### src/rtl/button_pkg.sv
// button_pkg: debouncer FSM states and default timing for a 12 MHz board clock.
package button_pkg;
  typedef enum logic [1:0] {ST_IDLE, ST_PRESS_WAIT, ST_PRESSED, ST_RELEASE_WAIT} state_t;
  localparam int unsigned CLK_HZ = 12_000_000;
  localparam int unsigned DEBOUNCE_CYCLES_DEF = 240_000;
  localparam int unsigned LONG_CYCLES_DEF = 12_000_000;
endpackage

### src/rtl/sync_2ff.sv
// sync_2ff: 1-bit two-flop synchroniser with a configurable reset value.
module sync_2ff #(
  parameter logic RST_VAL = 1'b0
) (
  input  logic clk,
  input  logic rst,
  input  logic d_i,
  output logic q_o
);
  logic s1_q, s2_q;
  always_ff @(posedge clk) begin
    if (rst) begin
      s1_q <= RST_VAL;
      s2_q <= RST_VAL;
    end else begin
      s1_q <= d_i;
      s2_q <= s1_q;
    end
  end
  assign q_o = s2_q;
endmodule

### src/rtl/button_debouncer.sv
// button_debouncer: synchronised, debounced push-button with press/release/long events and press counter.
module button_debouncer
  import button_pkg::*;
#(
  parameter int unsigned DEBOUNCE_CYCLES = DEBOUNCE_CYCLES_DEF,
  parameter int unsigned LONG_CYCLES     = LONG_CYCLES_DEF,
  parameter bit          ACTIVE_LOW      = 1'b1,
  parameter int unsigned CNT_W           = 8
) (
  input  logic             clk,
  input  logic             rst,
  input  logic             button,
  output logic             level,
  output logic             press_pulse,
  output logic             release_pulse,
  output logic             long_pulse,
  output logic [CNT_W-1:0] press_count
);
  localparam int DW = $clog2(DEBOUNCE_CYCLES + 1);
  localparam int HW = $clog2(LONG_CYCLES + 1);
  localparam logic [DW-1:0] DB_MAX = DW'(DEBOUNCE_CYCLES);
  localparam logic [HW-1:0] HOLD_MAX = HW'(LONG_CYCLES);
  localparam logic [HW-1:0] HOLD_PRE = HW'(LONG_CYCLES - 1);
  logic pin_s, act, counting;
  state_t state_q, state_d;
  logic [DW-1:0] db_q, db_d;
  logic [HW-1:0] hold_q, hold_d;
  logic level_q, level_d, press_q, press_d, rel_q, rel_d, long_q, long_d;
  logic [CNT_W-1:0] cnt_q, cnt_d;
  sync_2ff #(.RST_VAL(ACTIVE_LOW)) u_sync (
    .clk(clk),
    .rst(rst),
    .d_i(button),
    .q_o(pin_s)
  );
  assign act = pin_s ^ ACTIVE_LOW;
  assign counting = (state_q == ST_PRESSED) || (state_q == ST_RELEASE_WAIT);
  always_comb begin
    state_d = state_q;
    db_d    = db_q;
    level_d = level_q;
    press_d = 1'b0;
    rel_d   = 1'b0;
    cnt_d   = cnt_q;
    case (state_q)
      ST_IDLE: if (act) begin
        state_d = ST_PRESS_WAIT;
        db_d    = DW'(1);
      end
      ST_PRESS_WAIT: if (!act) begin
        state_d = ST_IDLE;
        db_d    = '0;
      end else if (db_q == DB_MAX) begin
        state_d = ST_PRESSED;
        db_d    = '0;
        level_d = 1'b1;
        press_d = 1'b1;
        cnt_d   = cnt_q + 1'b1;
      end else db_d = db_q + 1'b1;
      ST_PRESSED: if (!act) begin
        state_d = ST_RELEASE_WAIT;
        db_d    = DW'(1);
      end
      ST_RELEASE_WAIT: if (act) begin
        state_d = ST_PRESSED;
        db_d    = '0;
      end else if (db_q == DB_MAX) begin
        state_d = ST_IDLE;
        db_d    = '0;
        level_d = 1'b0;
        rel_d   = 1'b1;
      end else db_d = db_q + 1'b1;
      default: state_d = ST_IDLE;
    endcase
    // Hold time keeps running through release bounces; an accepted release beats a same-edge long event.
    hold_d = (press_d || rel_d) ? '0 : (counting && hold_q != HOLD_MAX) ? hold_q + 1'b1 : hold_q;
    long_d = counting && !rel_d && (hold_q == HOLD_PRE);
  end
  always_ff @(posedge clk) begin
    if (rst) begin
      state_q <= ST_IDLE;
      db_q    <= '0;
      hold_q  <= '0;
      level_q <= 1'b0;
      press_q <= 1'b0;
      rel_q   <= 1'b0;
      long_q  <= 1'b0;
      cnt_q   <= '0;
    end else begin
      state_q <= state_d;
      db_q    <= db_d;
      hold_q  <= hold_d;
      level_q <= level_d;
      press_q <= press_d;
      rel_q   <= rel_d;
      long_q  <= long_d;
      cnt_q   <= cnt_d;
    end
  end
  assign level         = level_q;
  assign press_pulse   = press_q;
  assign release_pulse = rel_q;
  assign long_pulse    = long_q;
  assign press_count   = cnt_q;
endmodule
### config.mk
export PLATFORM = ihp-sg13g2
export DESIGN_NAME = button_debouncer
export DESIGN_NICKNAME = d
export VERILOG_FILES = /design/src/rtl/button_pkg.sv /design/src/rtl/sync_2ff.sv /design/src/rtl/button_debouncer.sv
export SDC_FILE = /design/constraint.sdc
export NUM_CORES = 1
export LEC_CHECK = 0
export BUFFER_PORTS_ARGS = -buffer_cell sg13g2_buf_4
export CAP_MARGIN = 20
export CORE_ASPECT_RATIO = 1.5
export CORE_UTILIZATION = 50
export DETAILED_ROUTE_END_ITERATION = 10
export GPL_TIMING_DRIVEN = 0
export MAX_ROUTING_LAYER = Metal4
export PLACE_DENSITY = 0.71
export SKIP_LAST_GASP = 1
export SYNTH_ARGS = -nofsm -noshare
export SYNTH_HDL_FRONTEND = slang
export SYNTH_SLANG_ARGS = --single-unit
### constraint.sdc
create_clock -name clk -period 1.5 [get_ports clk]
set_clock_uncertainty 0.1 [all_clocks]
set_input_delay 0.15 -clock clk [delete_from_list [all_inputs] [get_ports clk]]
set_output_delay 0.15 -clock clk [all_outputs]
set_load 0.02 [all_outputs]
==> metrics.csv, run 1 <==
stage,metric,value,unit
sta,fanout_violations,1,
sta,rsz0062_at_grt,yes,
sta,period_minus_slack,1.445,ns
status,status,finished with violations,
clocking,clk_transition_reported_paths,0.03,ns
clocking,clock_latency_reported_for_the_late_side_of_the_worst_skew_pair,0.33,ns
finish,post_layout_nonfiller_instances,458,
finish,nFillCells,535,
die,design.portCount,15,
logic_synthesis,ys_seq_elements,58,
setup_path,path_delay_family,simple AND/OR/NAND/NOR gates,
logic_synthesis,avg_inst_size_synth,17.02,sq um
setup_path,cp_cell_sequence,nand3_1 > or4_1 > buf_1 > buf_1 > buf_1 > nor4_1 > xnor2_1 > nor2_1,
logic_synthesis,yosys_warnings,1,
clocking,cts_made_buffers,17,
power_and_ir_drop,vdd.ir_drop.worst,3.604,mV
drt,post_route_antenna_net_violation_count,0,
drt,drt_first_iter_violations,211,
worst_hold_path,holdCritPathClass,register to register,
die,die-width,120.9,um
logic_synthesis,ys_types,27,
die,floorplan.core_area,10660,sq um
finish,final_common_cell,tiehi,
clocking,clockBufferDepth,2,
setup_path,worstSetupStartpointType,register,
finish,syn_to_final_growth,25.98,%
power_and_ir_drop,report.power.total,3.452,mW
global_routing,first_global_vias,2412,
drt,routed-via-count,2548,
setup_path,critical-path-max-stage-delay,0.22,ns
die,num_tap_cells,0,
status,failed_checks,max-fanout violations,
placement,gp_congestion,0.5534,
global_routing,remaining_global_route_overflow,0,
setup_path,critical_path.n_buffers_inverters,3,
global_routing,first_pass_grt_wire_length,14.75,mm
power_and_ir_drop,total_leakage_power,267.2,nW
drt,drcViolationCount,0,
die,die-area,19800,sq um
die,floorplan.die.height,163.8,um
sta,finalCritPeriodShare,96.34,%
placement,count_of_buffers_inserted_at_the_top_level_ports,13,
setup_path,critPathMaxFanout,5,
global_routing,antenna_found_initial,0,
drt,detail_route.wl_per_cell,19.79,um
drt,dr.pass1.iters,4,
finish,drive_gt1_share,14.41,%
drt,totalWireLength,9.063,mm
sta,max_slew_margin,87.67,%
finish,final_net_count,457,
setup_path,setup.worst_path.end_class,register,
logic_synthesis,synth_sequential_area_ratio,51.38,%
setup_path,worst-r2r-setup-slack,0.05,ns
logic_synthesis,synthCells,325,
clocking,clock_tree.root_cell,buf_4,
job,max_cap_viol_count,0,
finish,antenna-diode-count,0,
sta,setup_tns,0,ns
clocking,cts_tree,done,
placement,hpwlAfterDp,6.466,mm
setup_path,timing.critical_path.mode_cell,buf_1,
global_routing,maximum_number_of_pins_on_one_net_before_global_route_repair,17,
setup_path,critical_path_required,1.61,ns
finish,fin_area,6967,sq um
sta,slew_violations,0,
setup_path,setup.worst_path.class,register to register,
clocking,htree_levels,4,
sta,hold_violations,0,
sta,timing.final.setup_violations,0,
drt,viasPerCell,5.563,
logic_synthesis,post_synth_instance_area,5530,sq um
placement,place.detailed.instances,402,
clocking,clkSinkCount,58,
placement,post_dp_cell_area,6183,sq um
sta,tightestPinTransition,0.3091,ns
die,rows,33,
setup_path,crit_path_top_delay_cell,dfrbpq_1,
power_and_ir_drop,power_density,495.5,nW/um^2
finish,layout_common_cells,"58 x tiehi, 52 x dfrbpq_1, 44 x nor2_1, 31 x buf_1, 25 x inv_1",
die,start_util,51.89,%
setup_path,worstPathArrival,1.56,ns
global_routing,grt.total_usage,9.355,%
sta,timing.fmax,692.0,MHz
-- per-layer routing --
metal	up-vias	wire length [um]	global-route usage, %
Metal2	1102	5459	19.17
Metal5	-	0	-
Metal3	72	3132	8.955
Metal1	1374	-	-
Metal4	0	470	0.04705
-- metrics by stage --
step | utilization (%) | setup WS, ns | hold slack (ns)
after floorplan | - | 0.1393 | 0.1552
after global placement | 57.54 | -0.1666 | 0.1774
after detailed placement | 58.02 | -0.3728 | 0.1822
after CTS | 62.90 | -0.0003302 | 0.1940
after global routing | 65.37 | -0.03958 | 0.2057
final | 65.37 | 0.05494 | 0.1885
-- cell type report --
cell class / instances / area (sq um) / share of cell area (%)
inverters: 19 / 103.4 / 1.484
clock inverters: 6 / 32.66 / 0.4687
tie cells: 58 / 420.9 / 6.042
multi-input cells: 238 / 2475 / 35.52
flip-flops and latches: 58 / 2852 / 40.94
plain buffers: 9 / 134.3 / 1.927
repair buffers: 53 / 557.0 / 7.995
clock buffers: 17 / 391.9 / 5.625
-- kinds of logic (layout without fill, tap and decap cells) --
kind of cell	Yosys count	after routing	share of synthesized area, %
flip-flops	58	58	51.38
AO/OA/AOI/OAI	38	38	6.759
buffers and inverters	28	104	4.298
XOR/XNOR	37	37	9.711
other	1	58	0.1312
AND/OR/NAND/NOR	163	163	27.72
-- sequential cells by signal, summed over array words and instances, names as in the netlist --
register and count:
press_count 8, hold_q 24, db_q 18, level 1
u_sync.s1_q 1, u_sync.q_o 1, long_pulse 1, release_pulse 1
state_q 2, press_pulse 1
-- Yosys cell counts (all sizes together) --
cell    instances  area share [%]
dfrbpq         58              51
nor2           49             6.7
nand2b          1            0.16
nor4           14             3.5
nand3          20             3.3
tiehi           1            0.13
xnor2          17             4.5
buf             9             2.4
nand2          24             3.1
nor2b           5            0.89
inv            19             1.9
or2             4            0.66
and4            8             2.1
a21o            8             1.8
a21oi          17             2.8
nor3            9             1.5
nand3b          2            0.46
xor2           20             5.2
and2            6            0.98
nand4          18             3.5
o21ai          13             2.1
or4             3            0.79
-- power breakdown --
part	total [mW]	internal [mW]	switching, mW
clock	1.27	0.814	0.455
sequential	2.10	2.10	0.00372
combinational	0.0827	0.0295	0.0531
-- final timing paths --
| kind | from | to | depth (start not counted) |
|---|---|---|---|
| hold / removal | u_sync.s1_q$_SDFF_PP1_ | u_sync.q_o$_SDFF_PP1_ | 1 |
| setup reg to reg | db_q[8]$_SDFFE_PP0P_ | press_count[7]$_SDFFE_PP0P_ | 8 |
| hold reg to reg | u_sync.s1_q$_SDFF_PP1_ | u_sync.q_o$_SDFF_PP1_ | 1 |
| setup / recovery | db_q[8]$_SDFFE_PP0P_ | press_count[7]$_SDFFE_PP0P_ | 8 |
-- timing repair --
| item | 4_1_cts | 5_1_grt |
|---|---|---|
| setup endpoints to repair | 40 | 34 |
| setup buffers | 5 | 26 |
| hold endpoints to repair | 2 | 0 |
| pin swaps | 5 | 13 |
| resized for setup | 8 | 11 |
| hold buffers | 2 | 0 |
No activity file was read; power rests on OpenSTA's default activity.
==> inputs of run 2 (changes only) <==
Settings changed: MAX_ROUTING_LAYER Metal4 to default.
==> run 2 against run 1 <==
Effect of this change: the flow still finishes with violations (max-fanout violations); clock power hardly changed; sequential share of layout area up 0.12 points; flip-flop and latch count stayed put; final area fell by 0.36%; register-to-register slack barely moved; first-iteration DRC count fell by 14%; hold slack better by 0.00069 ns; combinational power is 0.6% lower; wire length is 0.36% higher; sequential power about the same; highest routed layer unchanged.
==> metrics.csv, run 2 (same netlist as run 1, synthesis figures left out) <==
stage,metric,value,unit
finish,final_net_count,456,
power_and_ir_drop,power.sequential.fraction,60.8,%
power_and_ir_drop,netSwitchingPower,0.5123,mW
worst_hold_path,holdCritPathClass,register to register,
finish,antenna-diode-count,0,
sta,timing.final.setup_violations,0,
die,rows,33,
setup_path,setup.worst_path.class,register to register,
die,start_util,51.89,%
power_and_ir_drop,cell_internal_pwr,2.939,mW
placement,count_of_buffers_inserted_at_the_top_level_ports,13,
drt,drt_first_iter_violations,182,
clocking,cts_made_buffers,17,
global_routing,grt.total_usage,6.768,%
drt,detail_route.wl_per_cell,19.90,um
clocking,clk_transition_reported_paths,0.03,ns
status,status,finished with violations,
drt,drcViolationCount,0,
finish,final_common_cell,tiehi,
die,num_tap_cells,0,
die,floorplan.die.height,163.8,um
sta,setup_tns,0,ns
finish,drive_gt1_share,13.79,%
finish,max_flop_register,hold_q,
power_and_ir_drop,vdd.ir_drop.worst,3.604,mV
sta,hold_violations,0,
setup_path,worstSetupStartpointType,register,
finish,syn_to_final_growth,25.52,%
setup_path,setup.worst_path.end_class,register,
placement,hpwlAfterDp,6.466,mm
sta,finalCritPeriodShare,96.11,%
sta,period_minus_slack,1.442,ns
sta,max_slew_margin,86.42,%
die,die-width,120.9,um
clocking,clock_tree.root_cell,buf_4,
setup_path,critical_path_required,1.61,ns
clocking,clkSinkCount,58,
drt,routed-via-count,2575,
finish,number_of_flip_flops_under_the_largest_register_name,24,
sta,slew_violations,0,
status,failed_checks,max-fanout violations,
job,max_cap_viol_count,0,
sta,fanout_violations,1,
drt,totalWireLength,9.096,mm
power_and_ir_drop,power_density,497.2,nW/um^2
finish,layout_common_cells,"58 x tiehi, 53 x dfrbpq_1, 44 x nor2_1, 31 x buf_1, 25 x inv_1",
drt,metal4_length,386,um
sta,timing.fmax,693.7,MHz
clocking,clockBufferDepth,2,
drt,dr.pass1.iters,4,
sta,whs,0.1892,ns
power_and_ir_drop,report.power.total,3.452,mW
global_routing,maximum_number_of_pins_on_one_net_before_global_route_repair,17,
global_routing,antenna_found_initial,0,
drt,viasPerCell,5.635,
die,design.portCount,15,
clocking,cts_tree,done,
global_routing,remaining_global_route_overflow,0,
placement,gp_congestion,0.4506,
global_routing,first_global_vias,2399,
global_routing,first_pass_grt_wire_length,14.70,mm
drt,wl_metal2,5.569,mm
power_and_ir_drop,power.switching_fraction,14.84,%
drt,metal3_wire_len,3.140,mm
sta,rsz0062_at_grt,yes,
power_and_ir_drop,total_leakage_power,267.4,nW
sta,tightestPinTransition,0.3405,ns
die,floorplan.core_area,10660,sq um
power_and_ir_drop,clock_share_of_power,36.8,%
setup_path,worstPathArrival,1.55,ns
setup_path,critPathMaxFanout,8,
clocking,clock_latency_reported_for_the_late_side_of_the_worst_skew_pair,0.33,ns
power_and_ir_drop,comb_pwr_share,2.4,%
drt,post_route_antenna_net_violation_count,0,
clocking,htree_levels,4,
die,die-area,19800,sq um
==> run 2: cell types whose count changed in the layout (fill, tap and decap cells not counted), sizes merged <==
cell,previous run,this run
buf,77,76
==> run 2: metrics by stage <==
step | std cells | cell area (sq um) | util, % | setup WS, ns
floorplan | 382 | 5944 | - | 0.1393
global placement | 395 | 6133 | 57.54 | -0.1666
detailed placement | 402 | 6183 | 58.02 | -0.3728
CTS | 432 | 6704 | 62.90 | -0.0003302
global route | 457 | 6942 | 65.13 | -0.01581
finish | 457 | 6942 | 65.13 | 0.05836
==> run 2: final cells by class <==
| type | instances | area [sq um] |
|---|---|---|
| clock buffers | 17 | 391.9 |
| flip-flops and latches | 58 | 2850 |
| clock inverters | 6 | 32.66 |
| inverters | 19 | 103.4 |
| tie cells | 58 | 420.9 |
| fillers | 541 | 3716 |
| multi-input cells | 238 | 2471 |
| plain buffers | 9 | 134.3 |
| repair buffers | 52 | 537.1 |
==> run 2: worst paths after layout <==
path                          start                      end  slack, ns  cells after the start
min reg2reg  u_sync.s1_q$_SDFF_PP1_    u_sync.q_o$_SDFF_PP1_       0.19                      1
max            db_q[1]$_SDFFE_PP0P_  hold_q[10]$_SDFFE_PP0P_       0.06                      8
min          u_sync.s1_q$_SDFF_PP1_    u_sync.q_o$_SDFF_PP1_       0.19                      1
max reg2reg    db_q[1]$_SDFFE_PP0P_  hold_q[10]$_SDFFE_PP0P_       0.06                      8
==> run 2: power by group through the flow <==
stage,Clock [mW],Sequential (mW),Combinational [mW]
2_1_floorplan,0,2.12,0.0512
3_3_place_gp,0,2.12,0.0664
3_5_place_dp,0,2.12,0.0711
4_1_cts,1.30,2.10,0.0750
5_1_grt,1.37,2.10,0.0929
6_report,1.27,2.10,0.0822
==> run 2: critical path, cell delays in order, from the launching register on <==
cell and delay (ns):
dfrbpq_1 0.23, or2_1 0.15, or4_1 0.25, nor2_2 0.10
a21o_1 0.14, buf_8 0.09, buf_8 0.07, buf_2 0.13
nor2_1 0.06
==> run 2: timing repair <==
item,4_1_cts,5_1_grt
resized for setup,8,8
endpoints found under the hold margin,2,0
setup buffers,5,25
hold buffers,2,0
setup endpoints to repair,40,34
pin swaps,5,13
==> run 2: per-layer routing <==
metal | up-vias | GRT usage [%] | share of wire [%]
Metal1 | 1375 | - | -
Metal2 | 1124 | 19.34 | 61
Metal3 | 76 | 8.825 | 35
Metal4 | 0 | 0.04705 | 4.2
Metal5 | - | 0 | 0
==> inputs of run 3 (changes only) <==
Settings changed: BUFFER_PORTS_ARGS -buffer_cell sg13g2_buf_4 to default, DONT_BUFFER_PORTS from default to 1, PLACE_DENSITY 0.71 to 0.74.
==> run 3 against run 2 <==
Effect of this change: the flow still finishes with violations (max-fanout violations); first-iteration DRC count is 3.8% higher; sequential share of layout area grew 1.3 points; maximum frequency fell by 1.1%; die area unchanged; register-to-register slack got worse by 0.02 ns; critical path depth is the same; highest routed layer is now Metal5.
==> metrics.csv, run 3 (same netlist as run 1, synthesis figures left out) <==
stage,metric,value,unit
status,status,finished with violations,
status,failed_checks,max-fanout violations,
setup_path,worst-r2r-setup-slack,0.04,ns
sta,period_minus_slack,1.458,ns
drt,routed-via-count,2525,
global_routing,metal3_usage,8.474,%
job,max_cap_viol_count,0,
global_routing,antenna_found_initial,0,
setup_path,launching_point_of_the_worst_reg2reg_path,db_q[1]$_SDFFE_PP0P_,
placement,post_dp_cell_area,5995,sq um
setup_path,critical_path_required,1.61,ns
worst_hold_path,holdCritPathClass,register to register,
finish,final_net_count,441,
drt,metal3_wire_len,3.039,mm
sta,finalCritPeriodShare,97.21,%
setup_path,worstSetupStartpointType,register,
clocking,cts_made_buffers,17,
setup_path,rr_worst_depth,8,
setup_path,setup.worst_path.class,register to register,
setup_path,worstReg2RegEnd,press_count[6]$_SDFFE_PP0P_,
global_routing,first_global_vias,2365,
sta,timing.final.setup_violations,0,
clocking,clockBufferDepth,2,
drt,post_route_antenna_net_violation_count,0,
placement,place_ws,-0.3741,ns
global_routing,metal2_usage_in_global_routing,18.98,%
finish,nFillCells,557,
sta,setup_tns,0,ns
power_and_ir_drop,power_density,511.8,nW/um^2
setup_path,worstPathArrival,1.57,ns
placement,hpwlAfterDp,6.283,mm
die,start_util,51.89,%
die,num_tap_cells,0,
die,design.portCount,15,
clocking,htree_levels,4,
die,floorplan.core_area,10660,sq um
global_routing,remaining_global_route_overflow,0,
sta,fanout_violations,1,
finish,antenna-diode-count,0,
sta,timing.fmax,685.8,MHz
sta,rsz0062_at_grt,yes,
drt,drcViolationCount,0,
global_routing,first_pass_grt_wire_length,14.41,mm
sta,slew_violations,0,
setup_path,setup.worst_path.end_class,register,
worst_hold_path,hold_path_cells,1,
drt,wl_metal2,5.533,mm
finish,fin_area,6735,sq um
drt,drt_first_iter_violations,189,
drt,dr.pass1.iters,4,
finish,max_flop_register,hold_q,
global_routing,maximum_number_of_pins_on_one_net_before_global_route_repair,17,
worst_hold_path,hold_path.startpoint,u_sync.s1_q$_SDFF_PP1_,
global_routing,grt.busiest_layer,Metal2,
sta,max_slew_margin,85.70,%
setup_path,critPathMaxFanout,6,
setup_path,critical-path-max-stage-delay,0.27,ns
global_routing,groute.layer.metal4.usage,0.1411,%
finish,final_common_cell,tiehi,
finish,syn_to_final_growth,21.78,%
finish,drive_gt1_share,11.76,%
setup_path,cp_cell_sequence,or2_1 > or4_1 > buf_1 > buf_1 > buf_1 > nor4_1 > xnor2_1 > nor2_1,
die,rows,33,
clocking,clock_latency_reported_for_the_late_side_of_the_worst_skew_pair,0.33,ns
setup_path,crit_path_top_delay_cell,or4_1,
placement,count_of_buffers_inserted_at_the_top_level_ports,0,
global_routing,grt.total_usage,6.612,%
finish,number_of_flip_flops_under_the_largest_register_name,24,
drt,viasPerCell,5.713,
die,die-area,19800,sq um
setup_path,path_delay_family,simple AND/OR/NAND/NOR gates,
clocking,clk_transition_reported_paths,0.03,ns
sta,setup_slack,0.04181,ns
clocking,cts_tree,done,
power_and_ir_drop,vdd.ir_drop.worst,10.26,mV
die,die-width,120.9,um
die,floorplan.die.height,163.8,um
power_and_ir_drop,total_leakage_power,274.0,nW
drt,metal4_length,257,um
sta,hold_violations,0,
finish,layout_common_cells,"58 x tiehi, 52 x dfrbpq_1, 44 x nor2_1, 29 x buf_1",
setup_path,critical_path.n_buffers_inverters,3,
setup_path,crit_path_start,db_q[1]$_SDFFE_PP0P_,
placement,gp_congestion,0.4355,
worst_hold_path,hold_path_end,u_sync.q_o$_SDFF_PP1_,
sta,tightestPinTransition,0.3586,ns
setup_path,timing.critical_path.mode_cell,buf_1,
drt,totalWireLength,8.849,mm
clocking,clock_tree.root_cell,buf_4,
drt,detail_route.wl_per_cell,20.02,um
clocking,clkSinkCount,58,
-- run 3: changes by cell type in the layout (fill, tap and decap cells not counted), sizes merged --
| cell | delta |
|---|---|
| buf | -15 |
-- run 3: worst max-delay path by stage --
stage	to	slack (ns)	cells past startpoint
2_1_floorplan	press_count[1]$_SDFFE_PP0P_	0.14	6
3_3_place_gp	press_count[5]$_SDFFE_PP0P_	-0.16	6
3_5_place_dp	hold_q[16]$_SDFFE_PP0P_	-0.37	8
4_1_cts	hold_q[9]$_SDFFE_PP0P_	0.02	9
5_1_grt	press_count[6]$_SDFFE_PP0P_	-0.05	8
6_report	press_count[6]$_SDFFE_PP0P_	0.04	8
-- run 3: final cells by class --
class                      instances  area (sq um)  share of cell area [%]
tie                               58         420.9                   6.250
clock buffer                      17         391.9                   5.819
sequential                        58          2852                   42.35
buffer                             9         134.3                   1.994
clock inverter                     6         32.66                  0.4849
inverter                          19         105.2                   1.562
timing repair buffer              37         330.2                   4.903
multi-input combinational        238          2468                   36.64
-- run 3: power by group --
part	total [mW]	internal (mW)	switching, mW
logic	0.0759	0.0251	0.0508
clock network	1.27	0.814	0.455
registers	2.10	2.10	0.00609
total	3.45	2.94	0.512
-- run 3: per-stage QoR --
step           power [mW]  utilization, %  cells  hold WS (ns)
2_1_floorplan       2.171               -    382        0.1552
3_3_place_gp        2.182           55.77    382        0.1569
3_5_place_dp        2.186           56.25    389        0.1569
4_1_cts             3.467           61.13    419        0.1846
5_1_grt             3.552           63.19    442        0.1853
6_report            3.447           63.19    442        0.1857
-- run 3: worst reg2reg max path: stages (launching register included) --
cell and delay [ns]:
dfrbpq_1 0.22, or2_1 0.14, or4_1 0.27, buf_1 0.10, buf_1 0.06, buf_1 0.09, nor4_1 0.18, xnor2_1 0.13
nor2_1 0.05
-- run 3: per-layer routing --
layer	vias up	part of all wire (%)
Metal5	-	0.21
Metal4	2	2.9
Metal3	57	34
Metal2	1121	63
Metal1	1345	-
-- run 3: timing repair --
item	CTS	global route
hold buffers	2	0
setup buffers	5	23
endpoints found under the setup margin	40	32
resized for setup	8	7
gates cloned	0	0
endpoints found under the hold margin	4	0
pin swaps	4	11
